File: src/rtl/discrete_pkg.sv
// Shared definitions for the discrete audio chain blocks: datapath widths,
// the splitter FSM encoding and the resistive divider gain helper.
package discrete_pkg;

    localparam int DATA_W    = 16;
    localparam int COEF_W    = 17;
    localparam int PROD_W    = DATA_W + COEF_W;
    localparam int MUL_ITERS = COEF_W;

    typedef enum logic [1:0] {
        IDLE = 2'd0,
        MUL0 = 2'd1,
        MUL1 = 2'd2,
        DONE = 2'd3
    } splitter_state_t;

    // Q16 voltage-divider gain rl / (r + rl), truncated. 65536 when r = 0,
    // hence the 17-bit result.
    function automatic logic [COEF_W-1:0] divider_gain_q16(
        input longint unsigned r,
        input longint unsigned rl
    );
        longint unsigned q;
        q = (rl << 16) / (r + rl);
        return q[COEF_W-1:0];
    endfunction

endpackage

File: src/rtl/serial_multiplier_16x17.sv
// Serial shift-add multiplier: 16-bit multiplicand times 17-bit multiplier,
// one multiplier bit per clock, LSB first. done is high during the cycle of
// the last iteration, and product already carries that final add, so the
// caller latches the result on the same edge that retires the iteration.
module serial_multiplier_16x17
    import discrete_pkg::*;
(
    input  logic              clk,
    input  logic              reset,
    input  logic              start,
    input  logic [DATA_W-1:0] multiplicand,
    input  logic [COEF_W-1:0] multiplier,
    output logic [PROD_W-1:0] product,
    output logic              done
);

    logic [PROD_W-1:0] a_sh;
    logic [COEF_W-1:0] b_sh;
    logic [PROD_W-1:0] acc;
    logic [PROD_W-1:0] partial;
    logic [PROD_W-1:0] acc_next;
    logic [4:0]        cnt;
    logic              running;

    // Partial product for the current multiplier bit and the running sum.
    always_comb begin
        partial  = b_sh[0] ? a_sh : '0;
        acc_next = acc + partial;
        done     = running && (cnt == 5'(MUL_ITERS - 1));
        product  = acc_next;
    end

    // Operand shift registers, accumulator and iteration counter.
    always_ff @(posedge clk) begin
        if (reset) begin
            a_sh    <= '0;
            b_sh    <= '0;
            acc     <= '0;
            cnt     <= '0;
            running <= 1'b0;
        end else if (start) begin
            a_sh    <= {{COEF_W{1'b0}}, multiplicand};
            b_sh    <= multiplier;
            acc     <= '0;
            cnt     <= '0;
            running <= 1'b1;
        end else if (running) begin
            acc  <= acc_next;
            a_sh <= a_sh << 1;
            b_sh <= b_sh >> 1;
            cnt  <= cnt + 5'd1;
            if (done) begin
                running <= 1'b0;
            end
        end
    end

endmodule

File: src/rtl/resistive_two_way_splitter.sv
// One audio sample feeding two resistive divider branches, each loaded to
// ground. Both branch gains are elaboration-time Q16 constants; one serial
// multiplier is time-shared: branch 0 first, then branch 1, then both
// results are published together with a one-cycle out_valid.
module resistive_two_way_splitter
    import discrete_pkg::*;
#(
    parameter int unsigned R0  = 10000,
    parameter int unsigned RL0 = 10000,
    parameter int unsigned R1  = 10000,
    parameter int unsigned RL1 = 10000
) (
    input  logic              clk,
    input  logic              reset,
    input  logic              sample_en,
    input  logic [DATA_W-1:0] in,
    output logic [DATA_W-1:0] out0,
    output logic [DATA_W-1:0] out1,
    output logic              out_valid,
    output logic              busy,
    output logic              overrun
);

    localparam logic [COEF_W-1:0] G0 = divider_gain_q16(64'(R0), 64'(RL0));
    localparam logic [COEF_W-1:0] G1 = divider_gain_q16(64'(R1), 64'(RL1));

    // Gains never exceed 1.0, so the product shifted down by 16 always fits.
    function automatic logic [DATA_W-1:0] trunc_q16(input logic [PROD_W-1:0] p);
        return DATA_W'(p >> 16);
    endfunction

    splitter_state_t   state;
    splitter_state_t   state_next;
    logic [DATA_W-1:0] operand;
    logic [DATA_W-1:0] result0;
    logic [DATA_W-1:0] result1;

    logic              mul_start;
    logic [DATA_W-1:0] mul_a;
    logic [COEF_W-1:0] mul_b;
    logic [PROD_W-1:0] mul_product;
    logic              mul_done;

    serial_multiplier_16x17 u_mul (
        .clk          (clk),
        .reset        (reset),
        .start        (mul_start),
        .multiplicand (mul_a),
        .multiplier   (mul_b),
        .product      (mul_product),
        .done         (mul_done)
    );

    // State register.
    always_ff @(posedge clk) begin
        if (reset) begin
            state <= IDLE;
        end else begin
            state <= state_next;
        end
    end

    // Next-state logic: each multiply phase ends on the multiplier's done.
    always_comb begin
        state_next = state;
        case (state)
            IDLE:    if (sample_en) state_next = MUL0;
            MUL0:    if (mul_done)  state_next = MUL1;
            MUL1:    if (mul_done)  state_next = DONE;
            DONE:    state_next = IDLE;
            default: state_next = IDLE;
        endcase
    end

    // FSM outputs: multiplier launch and operand/gain mux. The branch 0
    // multiply takes the live input so it can start on the strobe edge;
    // the branch 1 multiply restarts from the captured operand on the
    // edge that retires branch 0.
    always_comb begin
        busy      = (state != IDLE);
        mul_start = 1'b0;
        mul_a     = operand;
        mul_b     = G1;
        case (state)
            IDLE: begin
                mul_start = sample_en;
                mul_a     = in;
                mul_b     = G0;
            end
            MUL0:    mul_start = mul_done;
            default: mul_start = 1'b0;
        endcase
    end

    // Operand capture, per-branch result latches and the published outputs.
    always_ff @(posedge clk) begin
        if (reset) begin
            operand   <= '0;
            result0   <= '0;
            result1   <= '0;
            out0      <= '0;
            out1      <= '0;
            out_valid <= 1'b0;
            overrun   <= 1'b0;
        end else begin
            out_valid <= 1'b0;
            overrun   <= sample_en && (state != IDLE);
            case (state)
                IDLE: if (sample_en) operand <= in;
                MUL0: if (mul_done)  result0 <= trunc_q16(mul_product);
                MUL1: if (mul_done)  result1 <= trunc_q16(mul_product);
                DONE: begin
                    out0      <= result0;
                    out1      <= result1;
                    out_valid <= 1'b1;
                end
                default: ;
            endcase
        end
    end

endmodule

File: config.mk
export PLATFORM = asap7
export DESIGN_NAME = resistive_two_way_splitter
export DESIGN_NICKNAME = d
export VERILOG_FILES = /design/src/rtl/discrete_pkg.sv /design/src/rtl/serial_multiplier_16x17.sv /design/src/rtl/resistive_two_way_splitter.sv
export SDC_FILE = /design/constraint.sdc
export NUM_CORES = 1
export LEC_CHECK = 0
export ABC_AREA = 1
export BUFFER_PORTS_ARGS = -buffer_cell BUFx2_ASAP7_75t_R
export CORE_MARGIN = 1
export CORE_UTILIZATION = 64
export CORNER = TC
export CTS_BUF_LIST = BUFx4_ASAP7_75t_R BUFx8_ASAP7_75t_R
export DETAILED_ROUTE_END_ITERATION = 10
export HOLD_SLACK_MARGIN = 10.0
export PLACE_DENSITY = 0.84
export SLEW_MARGIN = 20
export SYNTH_ARGS = -nofsm -noshare
export SYNTH_HDL_FRONTEND = slang
export SYNTH_HIERARCHICAL = 1
export SYNTH_MINIMUM_KEEP_SIZE = 0
export SYNTH_SLANG_ARGS = --single-unit
File: constraint.sdc
# times in ps, capacitances in fF
create_clock -name clk -period 470 [get_ports clk]
set_input_delay 70.5 -clock clk [delete_from_list [all_inputs] [get_ports clk]]
set_output_delay 70.5 -clock clk [all_outputs]
set_load 5 [all_outputs]
==> results of run 1 <==
==> worst min-delay path: stages <==
cell and delay, ps:
BUFx2_ASAP7_75t_R 18, NAND2x2_ASAP7_75t_R 11, AOI21x1_ASAP7_75t_R 10
==> repair_timing <==
item	4_1_cts	5_1_grt
setup endpoints to repair	0	0
setup buffers	0	0
hold buffers	0	13
endpoints found under the hold margin	0	13
resized for setup	0	0
==> metal layers <==
metal  track usage, %  wire length [um]  vias up
M2              24.29              1060     5807
M6                  0                 0        0
M5              2.202                66        0
M1                  -                 -     4455
M7                  0                 0        -
M4              1.948               170       62
M3              25.03              1581      466
==> layout make-up <==
class / count / area, um^2 / area share [%]
Timing Repair Buffer: 84 / 6.751 / 3.918
Clock buffer: 17 / 2.901 / 1.684
Clock inverter: 15 / 3.499 / 2.031
Tie cell: 17 / 0.7436 / 0.4316
Multi-Input combinational cell: 866 / 92.69 / 53.80
Tap cell: 116 / 3.383 / 1.963
Inverter: 279 / 12.42 / 7.210
Sequential cell: 171 / 49.91 / 28.97
==> power by group through the flow <==
stage / clock [uW] / sequential, uW / combinational [uW]
2_1_floorplan: 0 / 485 / 174
3_3_place_gp: 0 / 487 / 185
3_5_place_dp: 0 / 487 / 186
4_1_cts: 349 / 470 / 188
5_1_grt: 361 / 470 / 199
6_report: 347 / 470 / 190
==> registers in the layout, summed over array words and instances, names as in the netlist <==
name	cells
out_valid	1
u_mul/running	1
u_mul/cnt	5
result0	16
overrun	1
out1	16
u_mul/acc	32
state	2
out0	16
operand	16
u_mul/a_sh	32
u_mul/b_sh	17
result1	16
==> through the flow <==
stage	hold WS, ps	std cells
global route	10.27	1565
global placement	66.02	1520
detailed placement	66.53	1520
floorplan	64.40	1400
finish	14.70	1565
CTS	10.25	1552
==> how the worst max path moves through the flow <==
stage	startpoint	to	slack, ps	depth (start not counted)
4_1_cts	u_mul/b_sh[0]$_SDFFE_PP0P_	result1[13]$_SDFFE_PP0P_	47	14
5_1_grt	u_mul/b_sh[0]$_SDFFE_PP0P_	result1[12]$_SDFFE_PP0P_	27	14
3_3_place_gp	u_mul/b_sh[0]$_SDFFE_PP0P_	result1[5]$_SDFFE_PP0P_	62	13
3_5_place_dp	u_mul/b_sh[0]$_SDFFE_PP0P_	result1[12]$_SDFFE_PP0P_	58	14
2_1_floorplan	u_mul/running$_SDFF_PP0_	u_mul/acc[31]$_SDFFE_PP0P_	55	13
6_report	u_mul/b_sh[0]$_SDFFE_PP0P_	result1[13]$_SDFFE_PP0P_	39	14
==> cell usage in the layout (no fill, tap or decap), types with 4 or more instances in the layout <==
cell type,count
NAND3x1_ASAP7_75t_R,4
BUFx2_ASAP7_75t_R,65
OA211x2_ASAP7_75t_R,39
TIELOx1_ASAP7_75t_R,16
AND3x1_ASAP7_75t_R,24
BUFx6f_ASAP7_75t_R,6
AO21x1_ASAP7_75t_R,50
INVx2_ASAP7_75t_R,10
BUFx3_ASAP7_75t_R,13
BUFx8_ASAP7_75t_R,16
INVx1_ASAP7_75t_R,267
NOR2x2_ASAP7_75t_R,11
NOR2x1_ASAP7_75t_R,95
AOI21x1_ASAP7_75t_R,140
AND2x2_ASAP7_75t_R,14
DFFHQNx1_ASAP7_75t_R,168
NAND2x2_ASAP7_75t_R,16
OA21x2_ASAP7_75t_R,125
NAND2x1_ASAP7_75t_R,152
OAI21x1_ASAP7_75t_R,82
XOR2x2_ASAP7_75t_R,63
OR3x1_ASAP7_75t_R,36
==> implementation parameters, run 1 <==
Parameter                              Value

Placement
  Placement Cell Area    164.9 um^2
  Total of buffers placed on input and output ports    53
  Routability congestion estimate    0.6084
  Post-detailed-placement half-perimeter wirelength    2119 um
  Post-place setup slack    57.67 ps

Setup path
  Highest fanout seen on the critical path    32
  FF-to-FF setup slack    39 ps
  Top delay family on crit path    simple AND/OR/NAND/NOR gates
  End of the worst register-to-register path    result1[13]$_SDFFE_PP0P_
  Worst path required time    540 ps
  Combined buffer and inverter count along the critical path    2
  Worst Path Arrival    501 ps
  CP Launch Type    flop
  Count of cells along the worst register-to-register path    14
  Critical Path Most Common Cell    NAND2x1_ASAP7_75t_R
  Launch point of the worst reg-to-reg path    u_mul/b_sh[0]$_SDFFE_PP0P_
  Worst path slowest cell    DFFHQNx2_ASAP7_75t_R
  Crit Path Category    reg2reg
  Delay of the slowest cell on the worst path    62 ps
  Cell Chain, Critical Path    BUFx6f > NOR2x1 > XOR2x2 > NOR2x1 > NAND2x1 > NOR2x1 > NAND2x1 > NAND2x1 > NAND2x1 > NAND3x1 > NAND2x1 > INVx1 > NAND2x1 > AOI21x1
  Type of destination of the critical path    flop

Floorplanning
  Row cnt    58
  Die outline height    17.90 um
  Initial Util    65.31%
  Die W    17.90 um
  Core Region    247.8 um^2
  Floorplan die area    320.4 um^2
  Boundary pin count    54

CTS
  Cts bufs inserted    17
  Max Buffers Root-to-Sink    2
  Reg clk slew, reported paths    21 ps
  CTS H-tree depth    4
  Clock insertion delay at the later pin of the skew report    81 ps
  Clock Root Buffer    BUFx4_ASAP7_75t_R
  TritonCTS clock tree    done
  Number of clock sinks    171

Power
  Share of power burned in registers    46.7%
  Static leakage    0.1548 uW
  Logic gate share of total power    18.9%
  Clk network pwr share    34.5%
  Total Power    1006 uW
  Worst voltage drop across the vdd grid    4505 uV
  Switching power    324.0 uW
  Cell Int Power    682.2 uW
  Proportion of total power due to net switching    32.19%
  Power Dens Cells    5841 nW/um^2

STA
  Min setup slack post-route    38.90 ps
  Transition time at the pin with the least slew margin    229.5 ps
  Number of setup violations in the final report    0
  Maximum operating frequency    2.320 GHz
  Fraction of the cycle the final worst path needs    91.72%
  Relative slew slack    28.28%
  Setup TNS    0 ps
  Final-report max-slew violation count    0
  Final number of hold-violating endpoints    0
  Final setup skew    6.177 ps
  Time the final worst path needs with I/O delays and setup    431.1 ps
  RSZ-0062 raised after global routing    no

Outcome
  Run status    completed

Layout
  Post-layout net count    1,456
  Area added between synthesis and finish    6.469%
  Ratio of cells with drive above 1 in the final layout    27.95%
  Fill count    1,279
  Ant. Diodes    0
  Design area    172.3 um^2
  Post-layout utilization of the core    69.54%

Synth
  Number of instances in the synthesized netlist    1,385
  Synth Warn #    33
  Netlist Area Pre-Place    161.8 um^2
  Mean Syn Cell Area    0.1168 um^2

Route
  Detailed-route vias per instance    6.895
  Iter 0 DRT Violations    250
  Vias    10,790
  Wire length per cell    1.839 um
  DRC violations left    0
  Number of detailed-routing iterations run before antenna repair    4
  Detailed-route wire length    2878 um
  Remaining number of nets flagged by the antenna check after routing    0

Global route
  Wire length of the first global-routing pass    4775 um
  Largest net degree at the start of global routing    82
  GRT Overall Usage    11.11%
  Via count of the first global-routing pass    10,180
  GRT Residual Overflow    0

Worst hold path
  Worst hold path depth    3
  Source of the worst hold timing path    in[14]
  Hold EP    operand[14]$_SDFFE_PP0P_
  Min-delay worst type    in2reg

Flow run
  Max capacitance violation total    0
No activity file was read; power rests on OpenSTA's default activity.
==> run 2: changes to the inputs <==
--- a/config.mk
+++ b/config.mk
@@ -6,7 +6,7 @@
 export NUM_CORES = 1
 export LEC_CHECK = 0
 export ABC_AREA = 1
-export BUFFER_PORTS_ARGS = -buffer_cell BUFx2_ASAP7_75t_R
+export BUFFER_PORTS_ARGS = -buffer_cell BUFx4_ASAP7_75t_R
 export CORE_MARGIN = 1
 export CORE_UTILIZATION = 64
 export CORNER = TC
==> run 2 against run 1 <==
Final area about the same. Sequential power about the same. Combinational power about the same. Total power decreased by 0.37%. Core utilization about the same. First-iteration DRC count fell by 31%. Die area is the same. Worst setup slack got worse by 8.0 ps. Clock-buffer cell count is 1 higher. Final cell count shrank 0.96%. Critical endpoint is now result1[12]$_SDFFE_PP0P_.
==> implementation parameters, run 2 (synthesis gave the netlist of run 1 again) <==
Parameter                              Value

Outcome
  Run status    completed

STA
  Transition time at the pin with the least slew margin    169.7 ps
  Number of setup violations in the final report    0
  Fraction of the cycle the final worst path needs    93.42%
  RSZ-0062 raised after global routing    no
  Relative slew slack    46.97%
  Time the final worst path needs with I/O delays and setup    439.1 ps
  Final setup skew    9.954 ps
  Final-report max-slew violation count    0
  Setup TNS    0 ps
  Maximum operating frequency    2.277 GHz
  Final number of hold-violating endpoints    0

Placement
  Placement Cell Area    166.3 um^2
  Routability congestion estimate    0.5884
  Total of buffers placed on input and output ports    53
  Post-detailed-placement half-perimeter wirelength    2142 um

Global route
  Largest net degree at the start of global routing    82
  GRT Overall Usage    11.19%
  GRT Residual Overflow    0
  Wire length of the first global-routing pass    4745 um
  Via count of the first global-routing pass    10,130

Power
  Power Dens Cells    5817 nW/um^2
  Total Power    1003 uW
  Static leakage    0.1580 uW
  Worst voltage drop across the vdd grid    3228 uV

Floorplanning
  Die outline height    17.90 um
  Initial Util    65.31%
  Die W    17.90 um
  Core Region    247.8 um^2
  Boundary pin count    54
  Floorplan die area    320.4 um^2
  Row cnt    58

Layout
  Most used cells in the layout excluding fill and tap cells    INVx1_ASAP7_75t_R (267), DFFHQNx1_ASAP7_75t_R (168), NAND2x1_ASAP7_75t_R (152)
  Post-layout net count    1,441
  Post-layout utilization of the core    69.57%
  Largest registers    u_mul/a_sh x32, u_mul/acc x32, u_mul/b_sh x17
  Ant. Diodes    0
  Design area    172.4 um^2
  Area added between synthesis and finish    6.523%
  Ratio of cells with drive above 1 in the final layout    27.20%
  Most common cell after layout, fill and taps aside    INVx1_ASAP7_75t_R

Setup path
  Count of cells along the worst register-to-register path    14
  CP Launch Type    flop
  Type of destination of the critical path    flop
  End of the worst register-to-register path    result1[12]$_SDFFE_PP0P_
  Launch point of the worst reg-to-reg path    u_mul/b_sh[0]$_SDFFE_PP0P_
  FF-to-FF setup slack    31 ps
  Highest fanout seen on the critical path    39
  Worst path required time    534 ps
  Worst Path Arrival    503 ps
  Crit Path Category    reg2reg

Route
  Sum of M4 wire segment lengths after detailed routing    171 um
  DRC violations left    0
  M3 wire length    1620 um
  Wire length per cell    1.870 um
  Vias    10,680
  M2 WL    1069 um
  Detailed-route vias per instance    6.892
  Detailed-route wire length    2898 um
  Remaining number of nets flagged by the antenna check after routing    0
  Number of detailed-routing iterations run before antenna repair    4
  Iter 0 DRT Violations    173

CTS
  CTS H-tree depth    4
  Max Buffers Root-to-Sink    2
  Clock Root Buffer    BUFx4_ASAP7_75t_R
  Cts bufs inserted    17
  TritonCTS clock tree    done
  Clock insertion delay at the later pin of the skew report    84 ps
  Post-cts resize count    0
  Number of clock sinks    171
  Reg clk slew, reported paths    23 ps

Worst hold path
  Hold EP    operand[9]$_SDFFE_PP0P_
  Min-delay worst type    in2reg
  Source of the worst hold timing path    in[9]
  Worst hold path depth    3

Flow run
  Max capacitance violation total    0
-- run 2: changes by cell type in the layout (fill, tap and decap cells not counted), sizes merged --
cell     delta
BUF        -14
INV         +1
CKINVDC     -2
-- run 2: per-stage QoR --
| step | hold slack [ps] | setup slack (ps) | cells |
|---|---|---|---|
| after floorplan | 64.40 | 54.58 | 1400 |
| after global placement | 66.17 | 51.89 | 1517 |
| after detailed placement | 66.08 | 41.14 | 1517 |
| after CTS | 13.65 | 32.65 | 1549 |
| after global routing | 10.27 | 11.61 | 1550 |
| final | 17.29 | 30.91 | 1550 |
-- run 2: power by group --
| part | switching (uW) | internal [uW] |
|---|---|---|
| clock | 194 | 149 |
| sequential | 14.4 | 456 |
| combinational | 108 | 79.7 |
-- run 2: timing repair --
item,4_1_cts,5_1_grt
setup buffers,0,0
hold buffers,0,1
hold endpoints to repair,0,1
-- run 2: worst max path at each step --
stage	start	end	cells after the start
after floorplan	u_mul/running$_SDFF_PP0_	u_mul/acc[31]$_SDFFE_PP0P_	13
after global placement	u_mul/b_sh[0]$_SDFFE_PP0P_	result1[12]$_SDFFE_PP0P_	14
after detailed placement	u_mul/b_sh[0]$_SDFFE_PP0P_	result1[12]$_SDFFE_PP0P_	14
after CTS	u_mul/b_sh[0]$_SDFFE_PP0P_	result1[12]$_SDFFE_PP0P_	14
after global routing	u_mul/b_sh[0]$_SDFFE_PP0P_	result1[12]$_SDFFE_PP0P_	14
final	u_mul/b_sh[0]$_SDFFE_PP0P_	result1[12]$_SDFFE_PP0P_	14
-- run 2: critical path, cell delays in order, from the launching register on --
cell,delay [ps]
DFFHQNx2_ASAP7_75t_R,58
BUFx10_ASAP7_75t_R,38
NOR2x1_ASAP7_75t_R,33
NAND2x1_ASAP7_75t_R,31
FAx1_ASAP7_75t_R,42
NAND2x1_ASAP7_75t_R,35
OAI21x1_ASAP7_75t_R,19
NAND2x1_ASAP7_75t_R,23
NAND2x1_ASAP7_75t_R,19
AOI21x1_ASAP7_75t_R,28
OAI21x1_ASAP7_75t_R,18
XNOR2x1_ASAP7_75t_R,26
INVx1_ASAP7_75t_R,18
NAND2x1_ASAP7_75t_R,13
AOI21x1_ASAP7_75t_R,16
-- run 2: area by class of cell --
cell class                      count  area [um^2]
Multi-Input combinational cell    866        92.69
Fill cell                        1266        75.39
Sequential cell                   171        49.91
Inverter                          279        12.42
Timing Repair Buffer               69        7.203
Tap cell                          116        3.383
Clock buffer                       18        3.076
Clock inverter                     14        2.960
Tie cell                           17       0.7436
-- run 2: layer usage --
metal  up-vias  track usage, %  share of wire [%]
M1        4425               -                  -
M2        5817           24.19                 37
M3         395           25.68                 56
M4          46           2.143                5.9
M5           0           1.686                1.3
M6           0               0                  0
M7           -               0                  0
